===== src/rtl/counter_seq_ctrl_pkg.sv =====
// Shared definitions for the counter sequencer: state codes, default
// timing constants and counter-width helpers.
package counter_seq_defs;

  localparam logic [1:0] ST_IDLE = 2'b00;
  localparam logic [1:0] ST_RUN  = 2'b01;
  localparam logic [1:0] ST_LOAD = 2'b10;
  localparam logic [1:0] ST_STEP = 2'b11;

  // 2 Hz run tick and 20 ms debounce window at the 50 MHz board clock
  localparam int TICK_DIV_DEF   = 25000000;
  localparam int DEB_CYCLES_DEF = 1000000;

  // Width of a counter that must hold 0..n-1 (never narrower than 1 bit)
  function automatic int cnt_width(input int n);
    return (n > 1) ? $clog2(n) : 1;
  endfunction

  localparam int PRESC_W_DEF = cnt_width(TICK_DIV_DEF);
  localparam int DEB_W_DEF   = cnt_width(DEB_CYCLES_DEF);

endpackage


===== src/rtl/counter_seq_ctrl_key_debounce.sv =====
// Push-button conditioner: 2-flop synchroniser, stability counter and a
// one-cycle press pulse on each accepted release-to-press transition.
module key_debounce
  import counter_seq_defs::*;
#(
  parameter int DEB_CYCLES = DEB_CYCLES_DEF
) (
  input  logic clk,
  input  logic reset,
  input  logic key_n,
  output logic press
);

  localparam int              DEB_W    = cnt_width(DEB_CYCLES);
  localparam logic [DEB_W-1:0] DEB_LAST = DEB_W'(DEB_CYCLES - 1);

  logic             sync1_q, sync2_q;
  logic             level_q, level_d;
  logic             press_q, press_d;
  logic [DEB_W-1:0] stab_q, stab_d;

  // Count consecutive samples that disagree with the accepted level; any
  // agreeing sample restarts the window, so bounces never get through.
  always_comb begin
    stab_d  = '0;
    level_d = level_q;
    if (sync2_q != level_q) begin
      if (stab_q == DEB_LAST) begin
        level_d = sync2_q;
      end else begin
        stab_d = stab_q + 1'b1;
      end
    end
    press_d = level_q & ~level_d;
  end

  // Synchroniser and debounce state; everything idles as "released"
  always_ff @(posedge clk) begin
    if (reset) begin
      sync1_q <= 1'b1;
      sync2_q <= 1'b1;
      level_q <= 1'b1;
      stab_q  <= '0;
      press_q <= 1'b0;
    end else begin
      sync1_q <= key_n;
      sync2_q <= sync1_q;
      level_q <= level_d;
      stab_q  <= stab_d;
      press_q <= press_d;
    end
  end

  assign press = press_q;

endmodule


===== src/rtl/counter_seq_ctrl.sv =====
// Sequencer for the 4-bit loadable counter: turns debounced button presses
// into load / step / free-run commands and stops one-shot runs at a
// switch-selected terminal value.
module counter_seq_ctrl
  import counter_seq_defs::*;
#(
  parameter int CNT_W      = 4,
  parameter int TICK_DIV   = TICK_DIV_DEF,
  parameter int DEB_CYCLES = DEB_CYCLES_DEF
) (
  input  logic             clk,
  input  logic             reset,
  input  logic             key_load_n,
  input  logic             key_run_n,
  input  logic             key_step_n,
  input  logic [CNT_W-1:0] sw_d,
  input  logic             sw_oneshot,
  input  logic [CNT_W-1:0] sw_term,
  input  logic [CNT_W-1:0] cnt_q,
  output logic             cnt_load,
  output logic [CNT_W-1:0] cnt_d,
  output logic             cnt_en,
  output logic [1:0]       state,
  output logic             done
);

  localparam int                PRESC_W    = cnt_width(TICK_DIV);
  localparam logic [PRESC_W-1:0] PRESC_LAST = PRESC_W'(TICK_DIV - 1);

  logic press_load, press_run, press_step;

  key_debounce #(.DEB_CYCLES(DEB_CYCLES)) u_deb_load (
    .clk(clk), .reset(reset), .key_n(key_load_n), .press(press_load)
  );
  key_debounce #(.DEB_CYCLES(DEB_CYCLES)) u_deb_run (
    .clk(clk), .reset(reset), .key_n(key_run_n), .press(press_run)
  );
  key_debounce #(.DEB_CYCLES(DEB_CYCLES)) u_deb_step (
    .clk(clk), .reset(reset), .key_n(key_step_n), .press(press_step)
  );

  logic [1:0]         state_q, state_d;
  logic [PRESC_W-1:0] presc_q, presc_d;
  logic               cnt_load_q, cnt_load_d;
  logic [CNT_W-1:0]   cnt_d_q, cnt_d_d;
  logic               cnt_en_q, cnt_en_d;
  logic               done_q, done_d;
  logic               tick;

  // Next-state and output decode; strobes default low so they last one cycle
  always_comb begin
    state_d    = state_q;
    presc_d    = presc_q;
    cnt_load_d = 1'b0;
    cnt_d_d    = cnt_d_q;
    cnt_en_d   = 1'b0;
    done_d     = done_q;
    tick       = 1'b0;
    case (state_q)
      ST_IDLE: begin
        // Load beats run beats step; losers in the same cycle are dropped
        if (press_load) begin
          state_d    = ST_LOAD;
          cnt_load_d = 1'b1;
          cnt_d_d    = sw_d;
          done_d     = 1'b0;
        end else if (press_run) begin
          state_d = ST_RUN;
          presc_d = '0;
          done_d  = 1'b0;
        end else if (press_step) begin
          state_d  = ST_STEP;
          cnt_en_d = 1'b1;
          done_d   = 1'b0;
        end
      end
      ST_RUN: begin
        tick    = (presc_q == PRESC_LAST);
        presc_d = tick ? '0 : presc_q + 1'b1;
        if (press_load) begin
          state_d    = ST_LOAD;
          cnt_load_d = 1'b1;
          cnt_d_d    = sw_d;
          done_d     = 1'b0;
        end else if (press_run) begin
          state_d = ST_IDLE;
        end else if (tick) begin
          if (sw_oneshot && (cnt_q == sw_term)) begin
            state_d = ST_IDLE;
            done_d  = 1'b1;
          end else begin
            cnt_en_d = 1'b1;
          end
        end
      end
      default: begin
        // LOAD and STEP last exactly one cycle
        state_d = ST_IDLE;
      end
    endcase
  end

  // State, prescaler and registered outputs
  always_ff @(posedge clk) begin
    if (reset) begin
      state_q    <= ST_IDLE;
      presc_q    <= '0;
      cnt_load_q <= 1'b0;
      cnt_d_q    <= '0;
      cnt_en_q   <= 1'b0;
      done_q     <= 1'b0;
    end else begin
      state_q    <= state_d;
      presc_q    <= presc_d;
      cnt_load_q <= cnt_load_d;
      cnt_d_q    <= cnt_d_d;
      cnt_en_q   <= cnt_en_d;
      done_q     <= done_d;
    end
  end

  assign cnt_load = cnt_load_q;
  assign cnt_d    = cnt_d_q;
  assign cnt_en   = cnt_en_q;
  assign state    = state_q;
  assign done     = done_q;

endmodule


===== config.mk =====
export PLATFORM = asap7
export DESIGN_NAME = counter_seq_ctrl
export DESIGN_NICKNAME = d
export VERILOG_FILES = /design/src/rtl/counter_seq_ctrl_pkg.sv /design/src/rtl/counter_seq_ctrl_key_debounce.sv /design/src/rtl/counter_seq_ctrl.sv
export SDC_FILE = /design/constraint.sdc
export NUM_CORES = 1
export LEC_CHECK = 0
export BUFFER_PORTS_ARGS = -buffer_cell BUFx2_ASAP7_75t_R
export CAP_MARGIN = 20
export CORE_UTILIZATION = 51
export CORNER = BC
export CTS_BUF_LIST = BUFx16f_ASAP7_75t_R
export DETAILED_ROUTE_END_ITERATION = 10
export PLACE_DENSITY = 0.7
export REMOVE_ABC_BUFFERS = 1
export SYNTH_ARGS = -nofsm -noshare
export SYNTH_HDL_FRONTEND = slang
export SYNTH_SLANG_ARGS = --single-unit

===== constraint.sdc =====
# times in ps, capacitances in fF
create_clock -name clk -period 407 [get_ports clk]
set_clock_uncertainty 5 [all_clocks]
set_input_delay 101.75 -clock clk [delete_from_list [all_inputs] [get_ports clk]]
set_output_delay 101.75 -clock clk [all_outputs]
set_load 2 [all_outputs]

==> run metrics, run 1 <==
status=complete, no violations; sw power=0.0001647 W; # IOs=27; Setup Fix Bufs, Post-CTS=0; Port Buffer Count=26; max-cap violations=0; worst stage delay on the critical path=77 ps; DIE AREA=195.7 sq um; clk sinks=106; cells after synthesis=546; ant diodes=0; area leader, netlist=DFFHQNx1; Clk Latency, worst-skew pair=39 ps; max_slew headroom=69.72%; unique cell type count in the Yosys netlist=34; combinational group share of total power=2.2%; cell count after placement=639; Critical-path top delay cell=DFFHQNx1; DRT Wirelength=1149 um; cts hold-fix bufs=0; post-synthesis cell area=73.29 sq um; Power Density=9750 nW/um^2; final hold violation count=0; # setup viols final=0; Yosys warnings=1; All-Layer GR Usage=7.516%; CTS tree=done; Post-Layout Cell Count=655; Synth Area per Inst=0.1342 sq um; sequential fraction of the synthesis area=42.17%; VDD IR-drop max=0.003395 V; Hold Path Class=reg2reg; Routed Antenna Nets=0; CP delay by family, top=buffers and inverters; post_cts resized=0; Max Fanout on Critical Path=18; Period minus WS final=303.6 ps; H-tree depth=3; cell internal pwr=0.0006114 W; # fillers=703; max-slew violations=0; TritonCTS Buffers=9; Pre-Repair DR Iteration Count=4; vias=4764; kind of end point of the critical path=output pin; chip width=13.99 um; TNS Setup=0 ps; fraction of layout cells with a size suffix above 1=24.16%; die height=13.99 um; top cell type's share of synthesized area=42.17%; initial core utilization=51.70%; element type at the critical path start=flop; Total Power=0.0007761 W; Root Driver=BUFx16f; Clk pwr share=46.7%; fin crit share=74.59%; # rows=44; Setup CP Type=reg2out; vias per inst=7.273; Area Growth Syn to Fin=8.613%; Fmax=3294 MHz; DR iter-0 viols=101; CTS clk-pin slew, worst paths=10 ps; GRT Residual Overflow=0; Detailed Place HPWL=808.6 um; vias in the first global route=4475; Slew @ Worst Pin=96.91 ps; register bit total from synthesis=106; nets=580; Sequential Power Share=51.1%; unrepaired setup endpoints after global routing=false; ranking of synthesized cells by area=DFFHQNx1, AND3x1, NAND2x1, OR3x1, XOR2x2; Lkg Pwr=48.85 nW; Max clock buf depth=2; Critical Path RT=300 ps; core outline area=141.8 sq um; Net Sw Frac=21.22%; Buf/Inv on CP=2; post-DR wirelength/cell=1.754 um; first-pass GRT wire length=1958 um; GPL Wtd Cong=0.5419; worst-path cell chain=INVx1, BUFx2; worst path arrival time=197 ps; drt drc=0; pin count of the biggest net entering global routing=20
power groups by stage:
stage	clock [W]	sequential [W]	combinational (W)
3_3_place_gp	0	0.000408	0.0000167
5_1_grt	0.000378	0.000396	0.0000176
2_1_floorplan	0	0.000408	0.00000895
4_1_cts	0.000368	0.000397	0.0000168
3_5_place_dp	0	0.000408	0.0000168
6_report	0.000363	0.000397	0.0000168
worst register-to-register path, stage by stage, from the launching register on:
cell      delay (ps)
DFFHQNx1          48
OR5x1             49
NOR2x1            16
AND4x1            33
NOR3x1            45
OA211x2           55
worst paths after layout:
| check | start | to | slack (ps) | depth (start not counted) |
|---|---|---|---|---|
| worst min register to register | u_deb_load.sync1_q$_SDFF_PP1_ | u_deb_load.sync2_q$_SDFF_PP1_ | 24 | 1 |
| worst max register to register | u_deb_load.stab_q[0]$_SDFF_PP0_ | u_deb_load.stab_q[15]$_SDFF_PP0_ | 155 | 5 |
| worst max-delay path | state[1]$_SDFFE_PP0P_ | state[1] | 103 | 2 |
| worst min-delay path | u_deb_load.sync1_q$_SDFF_PP1_ | u_deb_load.sync2_q$_SDFF_PP1_ | 24 | 1 |
synthesized netlist by cell type, drive strengths merged:
master / number
AO33: 1
AO21: 20
AND2: 22
AOI211: 4
OA21: 5
INV: 43
AND5: 6
OR2: 25
AO32: 2
OAI21: 22
AND4: 19
OR3: 45
OR4: 28
AOI21: 6
OA211: 8
AO221: 3
BUF: 23
NOR3: 6
XOR2: 19
DFFHQN: 106
OR5: 14
NAND2: 48
XNOR2: 7
NOR2: 12
AND3: 52
logic make-up after synthesis:
kind of cell / count (synthesis) / synth area share (%)
AND/OR/NAND/NOR: 277 / 36.11
buffers and inverters: 66 / 5.132
XOR/XNOR: 26 / 5.689
AO/OA/AOI/OAI: 71 / 10.90
flip-flops: 106 / 42.17
flip-flops by register name, summed over array words and instances (netlist names), 2 cells and up:
register,count
u_deb_run.stab_q,20
presc_q,25
state,2
u_deb_load.stab_q,20
cnt_d,4
u_deb_step.stab_q,20
layout make-up:
cell class / instances / area [sq um] / area share [%]
clock buffers: 9 / 2.887 / 3.626
well taps: 88 / 2.566 / 3.223
flip-flops and latches: 106 / 30.91 / 38.83
clock inverters: 7 / 0.6707 / 0.8425
multi-input cells: 374 / 38.62 / 48.52
repair buffers: 28 / 2.070 / 2.601
inverters: 43 / 1.881 / 2.363
through the flow:
step	hold slack (ps)	instance area, sq um	util (%)	setup slack, ps
2_1_floorplan	25.38	71.41	-	165.5
3_3_place_gp	26.03	76.05	53.64	119.7
3_5_place_dp	25.67	76.05	53.64	116.7
4_1_cts	23.67	79.61	56.15	105.9
5_1_grt	25.78	79.61	56.15	99.17
6_report	24.37	79.61	56.15	103.4
cells in the final DEF, fill, tap and decap left out, drive strengths merged:
cell type	Yosys	routed
NOR3	6	6
AND5	6	6
AO32	2	2
AO221	3	3
NOR2	12	12
AND3	52	52
DFFHQN	106	106
AO33	1	1
AO21	20	20
CKINVDC	0	1
OR2	25	25
XNOR2	7	7
NAND2	48	48
AOI211	4	4
AND2	22	22
AND4	19	19
BUF	23	37
OR5	14	14
OR3	45	45
OAI21	22	22
OA21	5	5
INV	43	49
AOI21	6	6
OA211	8	8
OR4	28	28
XOR2	19	19
per-layer routing:
layer  GRT usage, %  routed length, um
M2            16.93                471
M3            15.08                576
M4            2.941                 81
M5            1.599                 19
M6                0                  0
M7                0                  0
Note: power is estimated with default switching activity, not from simulation.
==> run 2: changes to the inputs <==
Settings changed: ABC_AREA from default to 1, PLACE_DENSITY 0.7 to 0.73.
Clock period 407 ps to 247 ps, I/O delays scaled along.
==> run metrics, run 2 <==
Fmax=4527 MHz; largest family of logic cells by synthesized area=simple AND/OR/NAND/NOR gates; Max Fanout on Critical Path=8; sequential fraction of the synthesis area=35.62%; Critical-path top delay cell=DFFHQNx1; worst stage delay on the critical path=51 ps; Period minus WS final=220.9 ps; DIE AREA=226.3 sq um; Hold Path Class=reg2reg; post-synthesis cell area=86.78 sq um; worst-path cell chain=NOR2x2, NAND2x2, INVx1, NAND2x1, NOR2x1, AOI21x1, OAI21x1, NOR3x1; Net Sw Frac=24.10%; unrepaired setup endpoints after global routing=false; worst-case reg-to-reg path depth=8; combinational group share of total power=4.9%; Sequential Power Share=48.2%; fin crit share=89.44%; Clk Latency, worst-skew pair=41 ps; cell count after placement=830; # rows=48; Routed Antenna Nets=0; GPL Wtd Cong=0.5537; Sequential Area=30.91 sq um; VDD IR-drop max=0.005704 V; r2r setup slk=26 ps; pin count of the biggest net entering global routing=20; cells after synthesis=711; cts hold-fix bufs=0; # IOs=27; Synth Area per Inst=0.1221 sq um; die height=15.04 um; drt drc=0; max FFs per register=25; TNS Setup=0 ps; first-pass GRT wire length=2387 um; post-synthesis compound-gate area fraction=11.90%; Detailed Place HPWL=1090 um; Power Density=14280 nW/um^2; vias per inst=6.498; max-cap violations=0; chip width=15.04 um; Setup Fix Bufs, Post-CTS=0; XOR/XNOR share of the synthesized area=3.142%; vias in the first global route=5398; Top reg by flops=presc_q; synthesized-area fraction occupied by adder cells=0%; reg2reg end=presc_q[13]$_SDFFE_PP0P_; Buf/Inv on CP=1; Lkg Pwr=57.25 nW; clk sinks=106; CTS tree=done; kind of end point of the critical path=flop; vias=5497; ant diodes=0; Worst R2R Start=presc_q[0]$_SDFFE_PP0P_; Multi-input gate area=49.86 sq um; Slew @ Worst Pin=76.60 ps; post_cts resized=0; Pre-Repair DR Iteration Count=3; most frequent cell after synthesis=NAND2x1; DR iter-0 viols=97; Synth Flop Type=DFFHQNx1; CP delay by family, top=simple AND/OR/NAND/NOR gates; Crit. Startpoint=presc_q[0]$_SDFFE_PP0P_; Post-Layout Cell Count=846; GRT Residual Overflow=0; Worst Setup EP=presc_q[13]$_SDFFE_PP0P_; core outline area=168.7 sq um; CTS clk-pin slew, worst paths=11 ps; area leader, netlist=DFFHQNx1; worst path arrival time=241 ps; register bit total from synthesis=106; Simple-Gate Fraction of Synth Area=42.42%; Synth async-reset ratio=0%; # setup viols final=0; Yosys warnings=1; unique cell type count in the Yosys netlist=34; nets=763; Root Driver=BUFx16f; top cell type's share of synthesized area=35.62%; Port Buffer Count=26; fraction of layout cells with a size suffix above 1=19.47%; status=complete, no violations; ranking of synthesized cells by area=DFFHQNx1, NAND2x1, NOR2x1, INVx1, AND3x1; sw power=0.0003286 W; synth cell count leaders=NAND2x1, NOR2x1, DFFHQNx1; most common cell after layout, fill and taps aside=NAND2x1; initial core utilization=51.45%; max_slew headroom=76.06%; DRT Wirelength=1386 um; element type at the critical path start=flop; H-tree depth=3; Critical Path RT=267 ps; most frequent cells in the layout=NAND2x1, NOR2x1, DFFHQNx1; Setup CP Type=reg2reg; WP depth=8; # fillers=881; Area Growth Syn to Fin=10.05%; max-slew violations=0; post-DR wirelength/cell=1.638 um; cell internal pwr=0.001035 W; TritonCTS Buffers=9; Total Power=0.001364 W; All-Layer GR Usage=7.874%; final hold violation count=0; Max clock buf depth=2; Clk pwr share=46.9%
## run 2: cell count changes in the layout (fill, tap and decap cells not counted), sizes merged, moves of 19 or more
cell / change
NAND3: +19
INV: +60
AOI21: +24
NOR2: +102
NAND2: +76
OR3: -45
## run 2: cell type report
class	instances	share of cell area, %
Clock buffer	9	3.023
Timing Repair Buffer	39	3.359
Sequential cell	106	32.37
Inverter	104	4.885
Multi-Input combinational cell	485	52.21
Clock inverter	7	1.221
Tap cell	96	2.931
## run 2: kinds of logic after synthesis
family                 Yosys count
AO/OA/AOI/OAI                   90
XOR/XNOR                        17
buffers and inverters          120
flip-flops                     106
AND/OR/NAND/NOR                378
## run 2: power by group through the flow
stage	logic (W)	clock network (W)	registers, W
detailed placement	0.0000664	0	0.000677
CTS	0.0000667	0.000647	0.000658
global placement	0.0000657	0	0.000677
finish	0.0000664	0.000640	0.000657
floorplan	0.0000461	0	0.000676
global route	0.0000695	0.000666	0.000657
## run 2: worst min path at each step
stage,endpoint,start,cells past startpoint,slack [ps]
6_report,u_deb_step.sync2_q$_SDFF_PP1_,u_deb_step.sync1_q$_SDFF_PP1_,1,26
5_1_grt,u_deb_step.sync2_q$_SDFF_PP1_,u_deb_step.sync1_q$_SDFF_PP1_,1,26
4_1_cts,u_deb_step.sync2_q$_SDFF_PP1_,u_deb_step.sync1_q$_SDFF_PP1_,1,25
3_5_place_dp,u_deb_load.sync2_q$_SDFF_PP1_,u_deb_load.sync1_q$_SDFF_PP1_,1,26
3_3_place_gp,u_deb_run.sync2_q$_SDFF_PP1_,u_deb_run.sync1_q$_SDFF_PP1_,1,25
2_1_floorplan,u_deb_load.sync2_q$_SDFF_PP1_,u_deb_load.sync1_q$_SDFF_PP1_,1,25
## run 2: worst register-to-register path: cells and delay by family (launching register included)
family / cells / stage delay (ps)
simple gates: 5 / 82
compound gates: 2 / 59
flops: 1 / 51
buf+inv: 1 / 10
## run 2: metal layers
| metal | part of all wire [%] | global-route usage, % | vias to the layer above | wire length (um) |
|---|---|---|---|---|
| M7 | 0 | 0 | - | 0 |
| M2 | 41 | 17.98 | 2956 | 574 |
| M5 | 1.8 | 2.083 | 0 | 25 |
| M3 | 50 | 16.37 | 194 | 697 |
| M4 | 6.3 | 1.670 | 23 | 88 |
| M6 | 0 | 0 | 0 | 0 |
| M1 | - | - | 2324 | - |
## run 2: through the flow
stage	worst slack [ps]	hold WS (ps)	util (%)	area, sq um
4_1_cts	27.29	24.97	56.62	95.50
2_1_floorplan	-12.05	25.38	-	85.44
5_1_grt	19.03	25.80	56.62	95.50
3_3_place_gp	29.97	25.44	54.22	91.45
3_5_place_dp	26.86	26.12	54.22	91.45
6_report	26.08	25.66	56.62	95.50
==> run 3: changes to the inputs <==
Settings changed: BUFFER_PORTS_ARGS -buffer_cell BUFx2_ASAP7_75t_R to default, DONT_BUFFER_PORTS from default to 1, PLACE_DENSITY 0.73 to 0.71.
==> run metrics, run 3 (synthesis gave the netlist of run 2 again) <==
Top reg by flops=presc_q; DR iter-0 viols=109; max_slew headroom=74.00%; final hold violation count=0; r2r setup slk=30 ps; max-slew violations=0; Pre-Repair DR Iteration Count=4; cell count after placement=799; CTS clk-pin slew, worst paths=11 ps; # rows=48; die height=15.04 um; worst-case reg-to-reg path depth=6; H-tree depth=3; chip width=15.04 um; max FFs per register=25; reg2reg end=presc_q[15]$_SDFFE_PP0P_; # setup viols final=0; drt drc=0; Lkg Pwr=55.34 nW; Clk Latency, worst-skew pair=39 ps; fin crit share=87.71%; initial core utilization=51.45%; Sequential Area=30.91 sq um; status=complete, no violations; Critical-path top delay cell=DFFHQNx1; Hold Path Class=in2reg; All-Layer GR Usage=7.509%; Min-Delay Path Depth=1; cts hold-fix bufs=0; core outline area=168.7 sq um; Area Growth Syn to Fin=7.107%; Setup Fix Bufs, Post-CTS=0; clk sinks=106; worst stage delay on the critical path=50 ps; DIE AREA=226.3 sq um; unrepaired setup endpoints after global routing=false; Critical Path RT=270 ps; post-DR wirelength/cell=1.661 um; VDD IR-drop max=0.006704 V; vias per inst=6.545; hold_ws=13.88 ps; TritonCTS Buffers=9; worst-path cell chain=NOR2x1, NAND3x1, NOR2x1, NAND3x1, XOR2x2, NOR2x1; post-place setup slack=25.82 ps; Detailed Place HPWL=1049 um; worst path arrival time=240 ps; Routed Antenna Nets=0; most common cell after layout, fill and taps aside=NAND2x1; nets=732; # IOs=27; # fillers=844; Max Fanout on Critical Path=6; Crit. Startpoint=presc_q[3]$_SDFFE_PP0P_; GRT Residual Overflow=0; Power Density=14750 nW/um^2; vias in the first global route=5163; vias=5334; most used cell, CP=NOR2x1; Worst R2R Start=presc_q[3]$_SDFFE_PP0P_; Worst Setup EP=presc_q[15]$_SDFFE_PP0P_; DRT Wirelength=1354 um; Setup CP Type=reg2reg; pin count of the biggest net entering global routing=23; element type at the critical path start=flop; Total Power=0.001371 W; Slew @ Worst Pin=83.19 ps; max-cap violations=0; Period minus WS final=216.6 ps; Multi-input gate area=49.86 sq um; post_cts resized=0; Fmax=4616 MHz; ant diodes=0; kind of end point of the critical path=flop; final core occ=55.11%; Root Driver=BUFx16f; Max clock buf depth=2; first-pass GRT wire length=2273 um; fraction of layout cells with a size suffix above 1=15.99%; CTS tree=done; GPL Wtd Cong=0.5496; Post-Layout Cell Count=815; Port Buffer Count=0; most frequent cells in the layout=NAND2x1, NOR2x1, DFFHQNx1; Final WS setup=30.36 ps
==> run 3: worst min path at each step <==
stage | slack, ps | endpoint | start
global route | 14 | presc_q[22]$_SDFFE_PP0P_ | reset
global placement | 26 | u_deb_load.sync2_q$_SDFF_PP1_ | u_deb_load.sync1_q$_SDFF_PP1_
detailed placement | 26 | u_deb_run.sync2_q$_SDFF_PP1_ | u_deb_run.sync1_q$_SDFF_PP1_
floorplan | 25 | u_deb_load.sync2_q$_SDFF_PP1_ | u_deb_load.sync1_q$_SDFF_PP1_
finish | 14 | presc_q[21]$_SDFFE_PP0P_ | reset
CTS | 15 | presc_q[22]$_SDFFE_PP0P_ | reset
==> run 3: worst max-delay path, delay by kind of cell, from the launching register on <==
family | cells | cell delay (ps)
and+or+nand+nor | 5 | 123
DFF | 1 | 50
xor gates and xnor gates | 1 | 26
==> run 3: area by class of cell <==
cell class	count	share of cell area [%]
clock buffers	10	3.451
clock inverters	6	0.8000
inverters	104	5.020
multi-input cells	485	53.65
flip-flops and latches	106	33.25
well taps	96	3.012
repair buffers	8	0.8157
==> run 3: layer usage <==
| layer | GRT usage, % | up-vias | wire, um |
|---|---|---|---|
| M1 | - | 2262 | - |
| M2 | 17.58 | 2847 | 585 |
| M3 | 14.93 | 194 | 646 |
| M4 | 1.827 | 31 | 89 |
| M5 | 2.192 | 0 | 32 |
| M6 | 0 | 0 | 0 |
| M7 | 0 | - | 0 |
==> run 3: per-stage QoR <==
stage | area [sq um] | TNS (ps)
3_3_place_gp | 89.00 | 0
2_1_floorplan | 85.44 | -116.3
6_report | 92.95 | 0
5_1_grt | 92.95 | 0
4_1_cts | 92.95 | 0
3_5_place_dp | 89.00 | 0
==> run 3: where the power goes <==
| group | switching, W | internal, W | total [W] |
|---|---|---|---|
| logic | 0.0000324 | 0.0000215 | 0.0000540 |
| clock network | 0.000277 | 0.000383 | 0.000659 |
| registers | 0.00000440 | 0.000653 | 0.000657 |
